<file path="config.mk">
export PLATFORM = asap7
export DESIGN_NAME = ps2_scan_receiver
export DESIGN_NICKNAME = d
export VERILOG_FILES = /design/src/rtl/ps2_pkg.sv /design/src/rtl/ps2_line_filter.sv /design/src/rtl/ps2_scan_receiver.sv
export SDC_FILE = /design/constraint.sdc
export NUM_CORES = 1
export LEC_CHECK = 0
export CORE_ASPECT_RATIO = 2
export CORE_MARGIN = 1
export CORE_UTILIZATION = 45
export CORNER = TC
export CTS_CLUSTER_SIZE = 8
export DETAILED_ROUTE_END_ITERATION = 10
export DONT_BUFFER_PORTS = 1
export PLACE_DENSITY = 0.63
export SYNTH_ARGS = -nofsm -noshare
export SYNTH_HDL_FRONTEND = slang
export SYNTH_SLANG_ARGS = --single-unit
</file>
<file path="constraint.sdc">
# times in ps, capacitances in fF
create_clock -name clk -period 769 [get_ports clk]
set_input_delay 76.9 -clock clk [delete_from_list [all_inputs] [get_ports clk]]
set_output_delay 76.9 -clock clk [all_outputs]
set_load 2 [all_outputs]
</file>
<file path="src/rtl/ps2_pkg.sv">
// ps2_pkg: shared PS/2 prefix codes and state encodings for the scan receiver.
package ps2_pkg;
    localparam logic [7:0] PS2_BREAK = 8'hF0;
    localparam logic [7:0] PS2_EXT   = 8'hE0;
    typedef enum logic [1:0] {F_IDLE, F_DATA, F_PARITY, F_STOP} frame_state_t;
    typedef enum logic [1:0] {D_NORMAL, D_BREAK, D_EXT, D_EXT_BREAK} dec_state_t;
endpackage

</file>
<file path="src/rtl/ps2_line_filter.sv">
// ps2_line_filter: 2-FF synchronizer, FILTER_LEN-sample glitch filter and falling-edge strobe.
module ps2_line_filter #(
    parameter int FILTER_LEN = 8
) (
    input  logic clk,
    input  logic rst_n,
    input  logic line,
    output logic level,
    output logic fall
);
    localparam int CW = $clog2(FILTER_LEN + 1);
    logic s1, s2, flip;
    logic [CW-1:0] cnt;
    assign flip = s2 != level && cnt == CW'(FILTER_LEN - 1);
    always_ff @(posedge clk or negedge rst_n) begin
        if (!rst_n) begin
            s1    <= 1'b1;
            s2    <= 1'b1;
            level <= 1'b1;
            cnt   <= '0;
            fall  <= 1'b0;
        end else begin
            s1    <= line;
            s2    <= s1;
            cnt   <= (s2 == level || flip) ? '0 : cnt + 1'b1;
            level <= flip ? s2 : level;
            fall  <= flip && level;
        end
    end
endmodule

</file>
<file path="src/rtl/ps2_scan_receiver.sv">
// ps2_scan_receiver: deframes PS/2 set-2 frames and holds the make code of the pressed key.
module ps2_scan_receiver
    import ps2_pkg::*;
#(
    parameter int FILTER_LEN     = 8,
    parameter int TIMEOUT_CYCLES = 50000
) (
    input  logic       clk,
    input  logic       rst_n,
    input  logic       ps2_clk,
    input  logic       ps2_data,
    output logic [7:0] scan_code,
    output logic       scan_valid,
    output logic       key_released,
    output logic       frame_err
);
    localparam int TW = $clog2(TIMEOUT_CYCLES + 1);
    frame_state_t fstate, fstate_n;
    dec_state_t dstate, dstate_n;
    logic [2:0] bit_cnt, bit_cnt_n;
    logic [7:0] shreg, shreg_n, code_n;
    logic [TW-1:0] tcnt, tcnt_n;
    logic fall, clk_level, data_s1, data_s;
    logic par, par_n, byte_ok, timeout, sv_n, kr_n, err_n, is_prefix;

    ps2_line_filter #(.FILTER_LEN(FILTER_LEN)) u_clk_filter (
        .clk  (clk),
        .rst_n(rst_n),
        .line (ps2_clk),
        .level(clk_level),
        .fall (fall)
    );

    always_comb begin
        fstate_n  = fstate;
        bit_cnt_n = bit_cnt;
        shreg_n   = shreg;
        par_n     = par;
        byte_ok   = 1'b0;
        err_n     = 1'b0;
        timeout   = fstate != F_IDLE && !fall && tcnt == TW'(TIMEOUT_CYCLES);
        tcnt_n    = (fstate == F_IDLE || fall || timeout) ? '0 : tcnt + 1'b1;
        if (timeout) begin
            fstate_n = F_IDLE;
            err_n    = 1'b1;
        end else if (fall) begin
            case (fstate)
                F_IDLE: begin
                    fstate_n  = data_s ? F_IDLE : F_DATA;
                    bit_cnt_n = '0;
                end
                F_DATA: begin
                    shreg_n   = {data_s, shreg[7:1]};
                    bit_cnt_n = bit_cnt + 1'b1;
                    fstate_n  = bit_cnt == 3'd7 ? F_PARITY : F_DATA;
                end
                F_PARITY: begin
                    par_n    = data_s;
                    fstate_n = F_STOP;
                end
                default: begin
                    byte_ok  = data_s && ^{shreg, par};
                    err_n    = !byte_ok;
                    fstate_n = F_IDLE;
                end
            endcase
        end
    end

    // The decoder consumes the byte on the stop-bit strobe; its outputs land one clk later.
    assign is_prefix = shreg == PS2_EXT || shreg == PS2_BREAK;
    always_comb begin
        dstate_n = dstate;
        code_n   = scan_code;
        sv_n     = 1'b0;
        kr_n     = 1'b0;
        if (err_n) begin
            dstate_n = D_NORMAL;
        end else if (byte_ok) begin
            case (dstate)
                D_NORMAL: begin
                    dstate_n = shreg == PS2_EXT ? D_EXT : shreg == PS2_BREAK ? D_BREAK : D_NORMAL;
                    sv_n     = !is_prefix;
                    code_n   = is_prefix ? scan_code : shreg;
                end
                D_BREAK: begin
                    dstate_n = D_NORMAL;
                    kr_n     = shreg == scan_code;
                    code_n   = shreg == scan_code ? 8'h00 : scan_code;
                end
                D_EXT:   dstate_n = shreg == PS2_BREAK ? D_EXT_BREAK : D_NORMAL;
                default: dstate_n = D_NORMAL;
            endcase
        end
    end

    always_ff @(posedge clk or negedge rst_n) begin
        if (!rst_n) begin
            data_s1      <= 1'b1;
            data_s       <= 1'b1;
            fstate       <= F_IDLE;
            dstate       <= D_NORMAL;
            bit_cnt      <= '0;
            shreg        <= '0;
            par          <= 1'b0;
            tcnt         <= '0;
            scan_code    <= 8'h00;
            scan_valid   <= 1'b0;
            key_released <= 1'b0;
            frame_err    <= 1'b0;
        end else begin
            data_s1      <= ps2_data;
            data_s       <= data_s1;
            fstate       <= fstate_n;
            dstate       <= dstate_n;
            bit_cnt      <= bit_cnt_n;
            shreg        <= shreg_n;
            par          <= par_n;
            tcnt         <= tcnt_n;
            scan_code    <= code_n;
            scan_valid   <= sv_n;
            key_released <= kr_n;
            frame_err    <= err_n;
        end
    end
endmodule

</file>
== Yosys cells after proc, flatten, opt, wreduce, memory -nomap -nowiden ==
Cells that the tools add are included.

* Reductions and logical operators: 25
* Bitwise logic cells: 2
* Equal/unequal tests: 14
* Multiplexer cells: 29
* Add/subtract/negate cells: 3

{| class="wikitable"
|+ Operators by type and width
! kind !! number
|-
| 16-bit by 1-bit adder with 16-bit output, second input constant || 1
|-
| 16-bit equality test, second input constant || 1
|-
| 8-bit equality test, second input constant || 2
|-
| 16-bit two-way mux || 1
|-
| 8-bit two-way mux || 2
|-
| 8-bit one-hot mux with 2 select lines || 1
|-
| 1-bit two-way mux || 14
|-
| 2-bit two-way mux || 7
|-
| 2-bit nonzero test || 5
|-
| 3-bit AND reduction || 3
|-
| 9-bit XOR reduction || 1
|-
| 8-bit equality test || 1
|-
| 2-bit one-hot mux with 3 select lines || 1
|-
| 3-bit one-hot mux with 2 select lines || 1
|-
| 1-bit logical AND || 5
|-
| 5-bit AND reduction || 1
|-
| 4-bit by 1-bit adder with 4-bit output, second input constant || 1
|-
| 2-bit by 1-bit equality test with 1-bit output, second input constant || 2
|-
| 2-bit equality test, second input constant || 2
|-
| 4-bit by 3-bit equality test with 1-bit output, second input constant || 1
|-
| 2-bit logical NOT || 2
|-
| 1-bit logical OR || 4
|-
| 4-bit two-way mux || 1
|-
| 2-bit != test, second input constant || 2
|-
| other kinds (8) || 11
|}

* Output and inout port bits: 11
* Bits of input ports: 4
* Logic and storage cells: 90
* Register bits after elaboration: 53

== Depth between registers and ports, before layout ==
Gate-level depths: netlist of run 1.

* Depth in word-level cells: 8
* Mapped depth: 8
* Gate-level depth less buffers: 6

== By module ==
A second synthesis of run 1 with hierarchy kept.

* Cells, all modules: 273
* Area total of the unflattened synthesis: 41.320 sq um

{| class="wikitable"
|+ Modules (own cells, without submodules)
! module !! cells each !! area an instance (sq um) !! times used !! sequential area each (sq um)
|-
| ps2_scan_receiver || 247 || 36.596 || 1 || 17.059
|-
| ps2_line_filter || 26 || 4.724 || 1 || 3.033
|}

== Worst setup path after synthesis of run 1 ==
No wires, ideal clock.

* Kind: register to register
* Start: register tcnt[0]
* End: register tcnt[15]
* Data arrival time: 347.7 ps
* Setup slack: 402.8 ps
* Clock period less this slack: 366.2 ps
* Setup time: 18.5 ps
* Path buffers: 0
* Required time: 750.5 ps
* Stages on the path, launching flop included: 7
* Cells stage by stage: DFFASRHQNx1 > OR5x1 > OR5x1 > OR4x1 > OR3x1 > XOR2x2 > AND2x4

* Longest elaborated chain between the ends: 4
* Elaborated cells on any way between the ends: 5
* Classes of those cells: add/sub (1); eq/ne (1); mux (1); reduce/logical (2)

{| class="wikitable"
|+ Ends and longest elaborated chain
! what !! RTL line !! text
|-
| from (decl) || ps2_scan_receiver.sv:22 || <nowiki>logic [TW-1:0] tcnt, tcnt_n;</nowiki>
|-
| from (signal assigned) || ps2_scan_receiver.sv:119 || <nowiki>tcnt <= tcnt_n;</nowiki>
|-
| branches (longest 3 deep; another with 16-bit by 1-bit adder with 16-bit output) || -- ||
|-
| 16-bit two-way mux * || ps2_scan_receiver.sv:42 || <nowiki>tcnt_n = (fstate == F_IDLE || fall || timeout) ? '0 : tcnt + 1'b1;</nowiki>
|-
| named net tcnt_n[15] || ps2_scan_receiver.sv:22 ||
|}

Mark *: on every way through the listed nets, which the timed path passes.
A chain may end at the register's enable or synchronous reset.

== Worst setup path after layout of run 1 ==
Ends and elaborated chain as after synthesis.

==> impl_metrics.toml, run 1 <==
[final_layout]
num_antenna_cells = 0
fill_cells = 491
final_nets = 330
syn2layout_area_growth_pct = 13.05
postLayoutCellArea_um2 = 46.73
drive_above_1_share_pct = 21.17

[timing]
post-route-min-period_ps = 385.1
tightest_slew_ps = 250.7
rsz0062_at_grt = "false"
min_period_over_period_pct = 50.08
relSlewSlack_pct = 21.65
fin_worst_skew_ps = 5.275
tns_ps = 0
drv_slew = 0
hold_viol = 0
fin_ws_ps = 383.9
setup_viol = 0
clock.fmax_mhz = 2597

[clock_network]
clock-sinks = 53
cts_tree = "built"
cts-resized-gates = 0
htreeDepth = 2
root_buffer = "BUFx4"
numCtsBuffers = 5
cts_buffer_depth = 2
clkTransAtPathRegs_ps = 27
clock_latency_ps = 60

[detailed_routing]
first_iter_violations = 38
firstDrtPassIters = 3
via_per_inst = 5.943
routedWlPerCell_um = 1.665
drc = 0
wl_um = 706
detail-route-antenna-nets = 0
vias = 2520

[synth]
synth_top_area_cell = "DFFASRHQNx1"
synth_top_area_share_pct = 48.61
netlist_instances = 274
synth_area_per_cell_um2 = 0.1509
synth_warnings = 1
yosysSeqAreaShare_pct = 48.61
synth_cell_types = 24
syn-cell-area_um2 = 41.33
synth.ff_latch_count = 53
synthTopCellsByArea = "DFFASRHQNx1, XOR2x2, AND3x1"
async_flop_share_pct = 100.0
synth_ff_type = "DFFASRHQNx1"

[critical_path]
crit_type = "register to register"
start_kind = "register"
worstPathArrival_ps = 430
cp-end-kind = "register"
cp_data_required_time_ps = 814
crit_fanout = 7

[global_route]
grt_overflow = 0
grt_pass1_wl_um = 1178
grt_max_degree = 54
grt_use_total_pct = 6.808
grt_pass1_vias = 2469

[power_and_ir_drop]
power_density_mw_per_mm2 = 2320
leakagePower_nw = 33.04
ir_drop_v = 0.0007808
switchingPower_uw = 35.51
power_frac_clock_pct = 38.6
power.internal_uw = 72.87
power_frac_comb_pct = 10.9
p_seq_share_pct = 50.5
swShare_pct = 32.76

[placement]
dp_hpwl_um = 528.2
dp_slack_ps = 388.8
globalplace.congestion = 0.5131
portBuffers = 0
postPlaceCellArea_um2 = 45.74

[floorplanning]
rows = 49
die_h_um = 15.55
ios = 15
core_area_um2 = 89.30
fp.dieW_um = 8.776
dieArea_um2 = 136.5
initial_core_util_pct = 46.29

[min_path]
min_path_type = "input pin to register"

[job]
maxCapViolCount = 0

[status]
outcome = "finished, final reports clean"
[critical path, stage by stage (launching register included)]
cell         delay, ps
DFFASRHQNx1         85
OR5x1               69
OR5x1               67
OR4x1               55
OR3x1               38
XOR2x2              37
AND2x4              18
[flip-flops by register name, summed over array words and instances (netlist names), 2 cells and up]
register,flops
scan_code,8
dstate,2
u_clk_filter.cnt,4
tcnt,16
fstate,2
bit_cnt,3
shreg,8
[per-layer routing]
metal	part of all wire [%]	GRT usage, %	routed length (um)	vias to the layer above
M1	-	-	-	983
M2	32	12.00	225	1444
M3	61	16.84	434	80
M4	4.2	1.389	30	13
M5	2.1	2.247	15	0
M6	0	0	0	0
M7	0	0	0	-
[placed cells by master, fill, tap and decap left out]
cell,n
OR3x1,13
INVx4,1
AO22x1,1
INVx1,31
AND3x1,21
NOR3x1,1
OA21x2,17
XOR2x2,16
TIEHIx1,53
DFFASRHQNx1,53
NOR2x1,16
OAI21x1,8
AOI21x1,8
BUFx4,5
AO21x1,4
NAND3x1,2
AND2x2,12
AND4x1,13
OR5x1,12
BUFx8,1
OR4x1,6
XNOR2x2,7
OAI22x1,2
AND2x4,1
NAND2x1,13
BUFx2,3
OR2x2,6
[per-stage QoR]
step	cells	hold WS (ps)	power, mW	util [%]
global route	424	11.06	0.1130	52.33
detailed placement	414	47.09	0.06636	51.22
finish	424	15.67	0.1084	52.33
global placement	414	47.38	0.06617	51.22
floorplan	326	46.63	0.06550	-
CTS	424	13.60	0.1098	52.33
[logic make-up (layout without fill, tap and decap cells)]
| logic type | after synthesis | in the layout | share of synthesized area, % |
|---|---|---|---|
| and+or+nand+nor | 116 | 116 | 26.74 |
| xor gates and xnor gates | 23 | 23 | 8.924 |
| AOI/OAI and AO/OA | 40 | 40 | 10.58 |
| DFF | 53 | 53 | 48.61 |
| buffers and inverters | 41 | 41 | 5.044 |
| other | 1 | 53 | 0.1058 |
[what timing repair did]
| item | in CTS | in global routing |
|---|---|---|
| hold buffers | 3 | 0 |
| setup buffers | 0 | 0 |
| hold endpoints to repair | 55 | 0 |
[cells in the mapped netlist, drive strengths merged (10+ instances only)]
library cell / count
XOR2: 16
OR3: 13
BUF: 10
OA21: 17
INV: 31
AND2: 13
AND4: 13
OR5: 12
DFFASRHQN: 53
AND3: 21
NAND2: 13
NOR2: 16
[power groups by stage]
stage / registers (mW) / logic (mW) / clock network [mW]
detailed placement: 0.0564 / 0.00999 / 0
finish: 0.0547 / 0.0118 / 0.0418
global placement: 0.0563 / 0.00988 / 0
global route: 0.0550 / 0.0126 / 0.0454
CTS: 0.0547 / 0.0119 / 0.0432
floorplan: 0.0557 / 0.00983 / 0
[final timing paths]
check	slack, ps	from	cells past startpoint	endpoint
min in group asynchronous	55	rst_n	1	scan_code[1]$_DFFE_PN0P_
setup / recovery	384	tcnt[0]$_DFF_PN0_	6	tcnt[15]$_DFF_PN0_
setup reg to reg	384	tcnt[0]$_DFF_PN0_	6	tcnt[15]$_DFF_PN0_
hold reg to reg	45	data_s1$_DFF_PN1_	1	data_s$_DFF_PN1_
hold / removal	16	ps2_clk	1	u_clk_filter.s1$_DFF_PN1_
max in group asynchronous	603	rst_n	1	data_s$_DFF_PN1_
[area by class of cell]
type                       count  area (um2)  share of cell area [%]
clock buffer                   6      0.6853                   1.466
clock inverter                 1     0.08748                  0.1872
inverter                      31       1.356                   2.902
multi-input combinational    179       19.11                   40.90
sequential                    53       20.09                   43.00
tap                           98       2.858                   6.115
tie                           53       2.318                   4.961
timing repair buffer           3      0.2187                  0.4680
Power figures use the tool's default switching activity.
==> inputs of run 2 (changes only) <==
- PLACE_DENSITY: 0.63 -> 0.65
- clock period: 769 -> 340 ps (I/O delays scaled with it)
==> impl_metrics.toml, run 2 (synthesized netlist as in run 1, its figures left out) <==
[status]
outcome = "finished, final reports clean"

[placement]
globalplace.congestion = 0.5436
dp_slack_ps = 16.48
dp_hpwl_um = 581.2
portBuffers = 0

[min_path]
holdPathEnd = "data_s1$_DFF_PN1_"
hp-start = "ps2_data"
min_path_type = "input pin to register"
holdPathStages = 3

[job]
maxCapViolCount = 0

[clock_network]
cts_buffer_depth = 2
cts_tree = "built"
clock-sinks = 53
htreeDepth = 2
clkTransAtPathRegs_ps = 27
cts-resized-gates = 0
clock_latency_ps = 58
numCtsBuffers = 5
root_buffer = "BUFx4"
postCtsSetupBuffers = 0

[power_and_ir_drop]
power_density_mw_per_mm2 = 5055
ir_drop_v = 0.001605
leakagePower_nw = 37.14
finalPower_uw = 246.0

[final_layout]
multi_input_area_um2 = 19.11
fill_cells = 517
num_antenna_cells = 0
final_cell_mix = "DFFASRHQNx1, TIEHIx1, INVx1"
drive_above_1_share_pct = 26.36
ff_latch_area_um2 = 20.09
final_nets = 353
top_regs = "tcnt (16), scan_code (8), shreg (8)"
largest_register = "tcnt"
syn2layout_area_growth_pct = 17.74
largest_reg_flops = 16

[critical_path]
crit_chain = "XNOR2x2 -> XNOR2x2 -> XOR2x2 -> XNOR2x2 -> OR5x1 -> OAI21x1"
cpMostUsedCell = "XNOR2x2"
reg2reg_to = "dstate[0]$_DFFE_PN0P_"
start_kind = "register"
crit_type = "register to register"
cp_data_required_time_ps = 379
r2r_slack_ps = 16
slowest_delay_ps = 78
crit_fanout = 11
r2r_start = "shreg[4]$_DFFE_PN0P_"
cp-end-kind = "register"
r2r_cells = 6
slowest_stage = "DFFASRHQNx1"
worstPathArrival_ps = 364

[detailed_routing]
drc = 0
routedWlPerCell_um = 1.711
wl_um = 765
first_iter_violations = 42
vias = 2680
via_per_inst = 5.996
detail-route-antenna-nets = 0
firstDrtPassIters = 2

[global_route]
grt_use_total_pct = 7.161
grt_max_degree = 54
grt_pass1_wl_um = 1226
grt_pass1_vias = 2508
grt_overflow = 0

[floorplanning]
die_h_um = 15.55
rows = 49
core_area_um2 = 89.30
initial_core_util_pct = 46.29
fp.dieW_um = 8.776
ios = 15
dieArea_um2 = 136.5

[timing]
fin_ws_ps = 15.75
clock.fmax_mhz = 3084
hold_ws_ps = 7.467
fin_worst_skew_ps = 3.664
rsz0062_at_grt = "false"
setup_viol = 0
min_period_over_period_pct = 95.37
hold_viol = 0
tightest_slew_ps = 269.6
relSlewSlack_pct = 15.75
drv_slew = 0
post-route-min-period_ps = 324.3
==> run 2: cell count changes in the layout (fill, tap and decap cells not counted), sizes merged <==
cell,change
INV,-1
BUF,+24
==> run 2: repair_timing <==
action                                  in CTS  in global routing
endpoints found under the setup margin       0                  0
endpoints found under the hold margin       55                  0
hold buffers                                 7                  0
==> run 2: worst max-delay path by stage <==
stage	startpoint	endpoint	slack, ps	cells after the start
after global routing	tcnt[4]$_DFF_PN0_	tcnt[15]$_DFF_PN0_	9	6
final	shreg[4]$_DFFE_PN0P_	dstate[0]$_DFFE_PN0P_	16	6
after global placement	shreg[4]$_DFFE_PN0P_	dstate[0]$_DFFE_PN0P_	19	6
after CTS	shreg[4]$_DFFE_PN0P_	dstate[0]$_DFFE_PN0P_	16	6
after floorplan	tcnt[1]$_DFF_PN0_	tcnt[15]$_DFF_PN0_	-20	6
after detailed placement	shreg[4]$_DFFE_PN0P_	dstate[0]$_DFFE_PN0P_	16	6
==> run 2: critical path, delay by kind of cell, from the launching register on <==
family | cells | cell delay (ps)
AO/OA/AOI/OAI | 1 | 10
flip-flops | 1 | 78
XOR/XNOR | 4 | 161
AND/OR/NAND/NOR | 1 | 54
==> run 2: per-layer routing <==
metal | track usage [%] | wire length, um | vias to the layer above
M1 | - | - | 1029
M3 | 18.08 | 484 | 92
M5 | 2.732 | 23 | 0
M6 | 0 | 0 | 0
M2 | 12.03 | 223 | 1547
M4 | 1.238 | 33 | 12
M7 | 0 | 0 | -
==> run 2: layout make-up <==
type	instances	area share, %
clock buffers	7	1.558
inverters	31	2.786
multi-input cells	179	39.28
flip-flops and latches	53	41.28
well taps	98	5.872
tie cells	53	4.763
repair buffers	26	4.464
==> run 2: where the power goes <==
group          total, mW  internal [mW]  switching [mW]
Sequential         0.123          0.114         0.00907
Clock             0.0942         0.0396          0.0546
Combinational     0.0285         0.0134          0.0151
==> run 2: metrics by stage <==
stage	util, %	setup TNS (ps)	cell area (um2)	instances
6_report	54.50	0	48.67	447
5_1_grt	54.50	0	48.67	447
4_1_cts	54.50	0	48.67	447
3_5_place_dp	53.08	0	47.40	433
3_3_place_gp	53.08	0	47.40	433
2_1_floorplan	-	-19.94	43.61	326
==> inputs of run 3 (changes only) <==
- CELL_PAD_IN_SITES_DETAIL_PLACEMENT: not set -> 1
- CELL_PAD_IN_SITES_GLOBAL_PLACEMENT: not set -> 2
- CORE_UTILIZATION: 45 -> 44
- PLACE_DENSITY: 0.65 -> 0.82
- clock period: 340 -> 330 ps (I/O delays scaled with it)
==> impl_metrics.toml, run 3 (synthesized netlist as in run 1, its figures left out) <==
[floorplanning]
rows = 50
initial_core_util_pct = 45.00
ios = 15
dieArea_um2 = 139.0
fp.dieW_um = 8.853
core_area_um2 = 91.85
die_h_um = 15.71

[min_path]
min_path_type = "input pin to register"

[power_and_ir_drop]
p_seq_share_pct = 50.2
power_frac_clock_pct = 38.3
power_frac_comb_pct = 11.5
power_density_mw_per_mm2 = 5155
ir_drop_v = 0.001626
finalPower_uw = 253.7
power.internal_uw = 172.1
leakagePower_nw = 38.43
swShare_pct = 32.17
switchingPower_uw = 81.64

[placement]
dp_hpwl_um = 641.3
portBuffers = 0
globalplace.congestion = 0.5583
dp_slack_ps = 2.922
postPlaceCellArea_um2 = 47.63

[critical_path]
crit_type = "register to register"
start_kind = "register"
worstPathArrival_ps = 366
crit_fanout = 9
cp-end-kind = "register"
cp_data_required_time_ps = 372

[detailed_routing]
via_per_inst = 5.844
detail-route-antenna-nets = 0
first_iter_violations = 55
drt-m2-wl_um = 234
drc = 0
wl_um = 825
firstDrtPassIters = 3
wl_m3_um = 544
routedWlPerCell_um = 1.817
route.m4.wl_um = 27
vias = 2653

[clock_network]
clock-sinks = 53
cts_tree = "built"
cts_buffer_depth = 2
clock_latency_ps = 59
htreeDepth = 2
numCtsBuffers = 5
clkTransAtPathRegs_ps = 29
root_buffer = "BUFx4"

[final_layout]
fill_cells = 653
largest_reg_flops = 16
final_cell_mix = "DFFASRHQNx1, TIEHIx1, INVx1"
num_antenna_cells = 0
drive_above_1_share_pct = 27.40
top_regs = "tcnt (16), scan_code (8), shreg (8)"
syn2layout_area_growth_pct = 19.08
largest_register = "tcnt"
final_nets = 358
postLayoutCellArea_um2 = 49.22

[status]
outcome = "finished, final reports clean"

[global_route]
grt_max_degree = 54
grt_pass1_wl_um = 1311
grt_use_total_pct = 7.704
grt_pass1_vias = 2709
grt_overflow = 0

[timing]
min_period_over_period_pct = 98.00
hold_ws_ps = 5.727
tns_ps = 0
tightest_slew_ps = 244.4
relSlewSlack_pct = 23.62
hold_viol = 0
clock.fmax_mhz = 3092
drv_slew = 0
fin_worst_skew_ps = 4.296
fin_ws_ps = 6.595
setup_viol = 0
post-route-min-period_ps = 323.4
rsz0062_at_grt = "false"

[job]
maxCapViolCount = 0
run 3: cell types whose count changed in the layout (fill, tap and decap cells not counted), sizes merged:
cell,before,now
BUF,33,38
run 3: worst max-delay path: stages (launching register included):
cell and delay [ps]:
DFFASRHQNx1 79, XOR2x2 37, OR4x1 35, OR5x1 55, AND2x4 30, AOI21x1 35
OA21x2 33
run 3: layout make-up:
class / count / area, um2 / share of cell area [%]
clock buffers: 7 / 0.7582 / 1.540
repair buffers: 31 / 2.610 / 5.302
multi-input cells: 179 / 19.17 / 38.95
inverters: 31 / 1.356 / 2.755
flip-flops and latches: 53 / 20.09 / 40.82
well taps: 100 / 2.916 / 5.924
tie cells: 53 / 2.318 / 4.710
run 3: per-layer routing:
metal,up-vias,GRT usage (%),share of wire [%]
M3,56,20.93,66
M4,12,1.198,3.3
M5,0,2.443,2.3
M6,0,0,0
M2,1546,11.55,28
M1,1039,-,-
M7,-,0,0
run 3: path summary, 6_finish.rpt:
check                                           from                         to  slack, ps  cells after the start
setup / recovery                shreg[6]$_DFFE_PN0P_   scan_code[5]$_DFFE_PN0P_          7                      6
hold / removal                              ps2_data          data_s1$_DFF_PN1_          6                      3
setup reg to reg                shreg[6]$_DFFE_PN0P_   scan_code[5]$_DFFE_PN0P_          7                      6
hold reg to reg            u_clk_filter.s1$_DFF_PN1_  u_clk_filter.s2$_DFF_PN1_         47                      1
max in group asynchronous                      rst_n           data_s$_DFF_PN1_        204                      1
min in group asynchronous                      rst_n      dstate[0]$_DFFE_PN0P_         16                      1
run 3: stage by stage:
stage	utilization (%)	std cells
after CTS	53.43	453
final	53.59	454
after global placement	51.86	437
after detailed placement	51.86	437
after floorplan	-	326
after global routing	53.59	454
run 3: power groups by stage:
| stage | clock (mW) | sequential, mW | combinational [mW] |
|---|---|---|---|
| floorplan | 0 | 0.130 | 0.0229 |
| global placement | 0 | 0.131 | 0.0235 |
| detailed placement | 0 | 0.131 | 0.0239 |
| CTS | 0.0995 | 0.127 | 0.0292 |
| global route | 0.105 | 0.128 | 0.0310 |
| finish | 0.0972 | 0.127 | 0.0292 |
run 3: what timing repair did:
item | in CTS | in global routing
cloned | 0 | 0
setup endpoints to repair | 7 | 8
endpoints found under the hold margin | 55 | 0
hold buffers | 7 | 0
pin swaps | 0 | 0
setup buffers | 2 | 1
resized for setup | 0 | 1
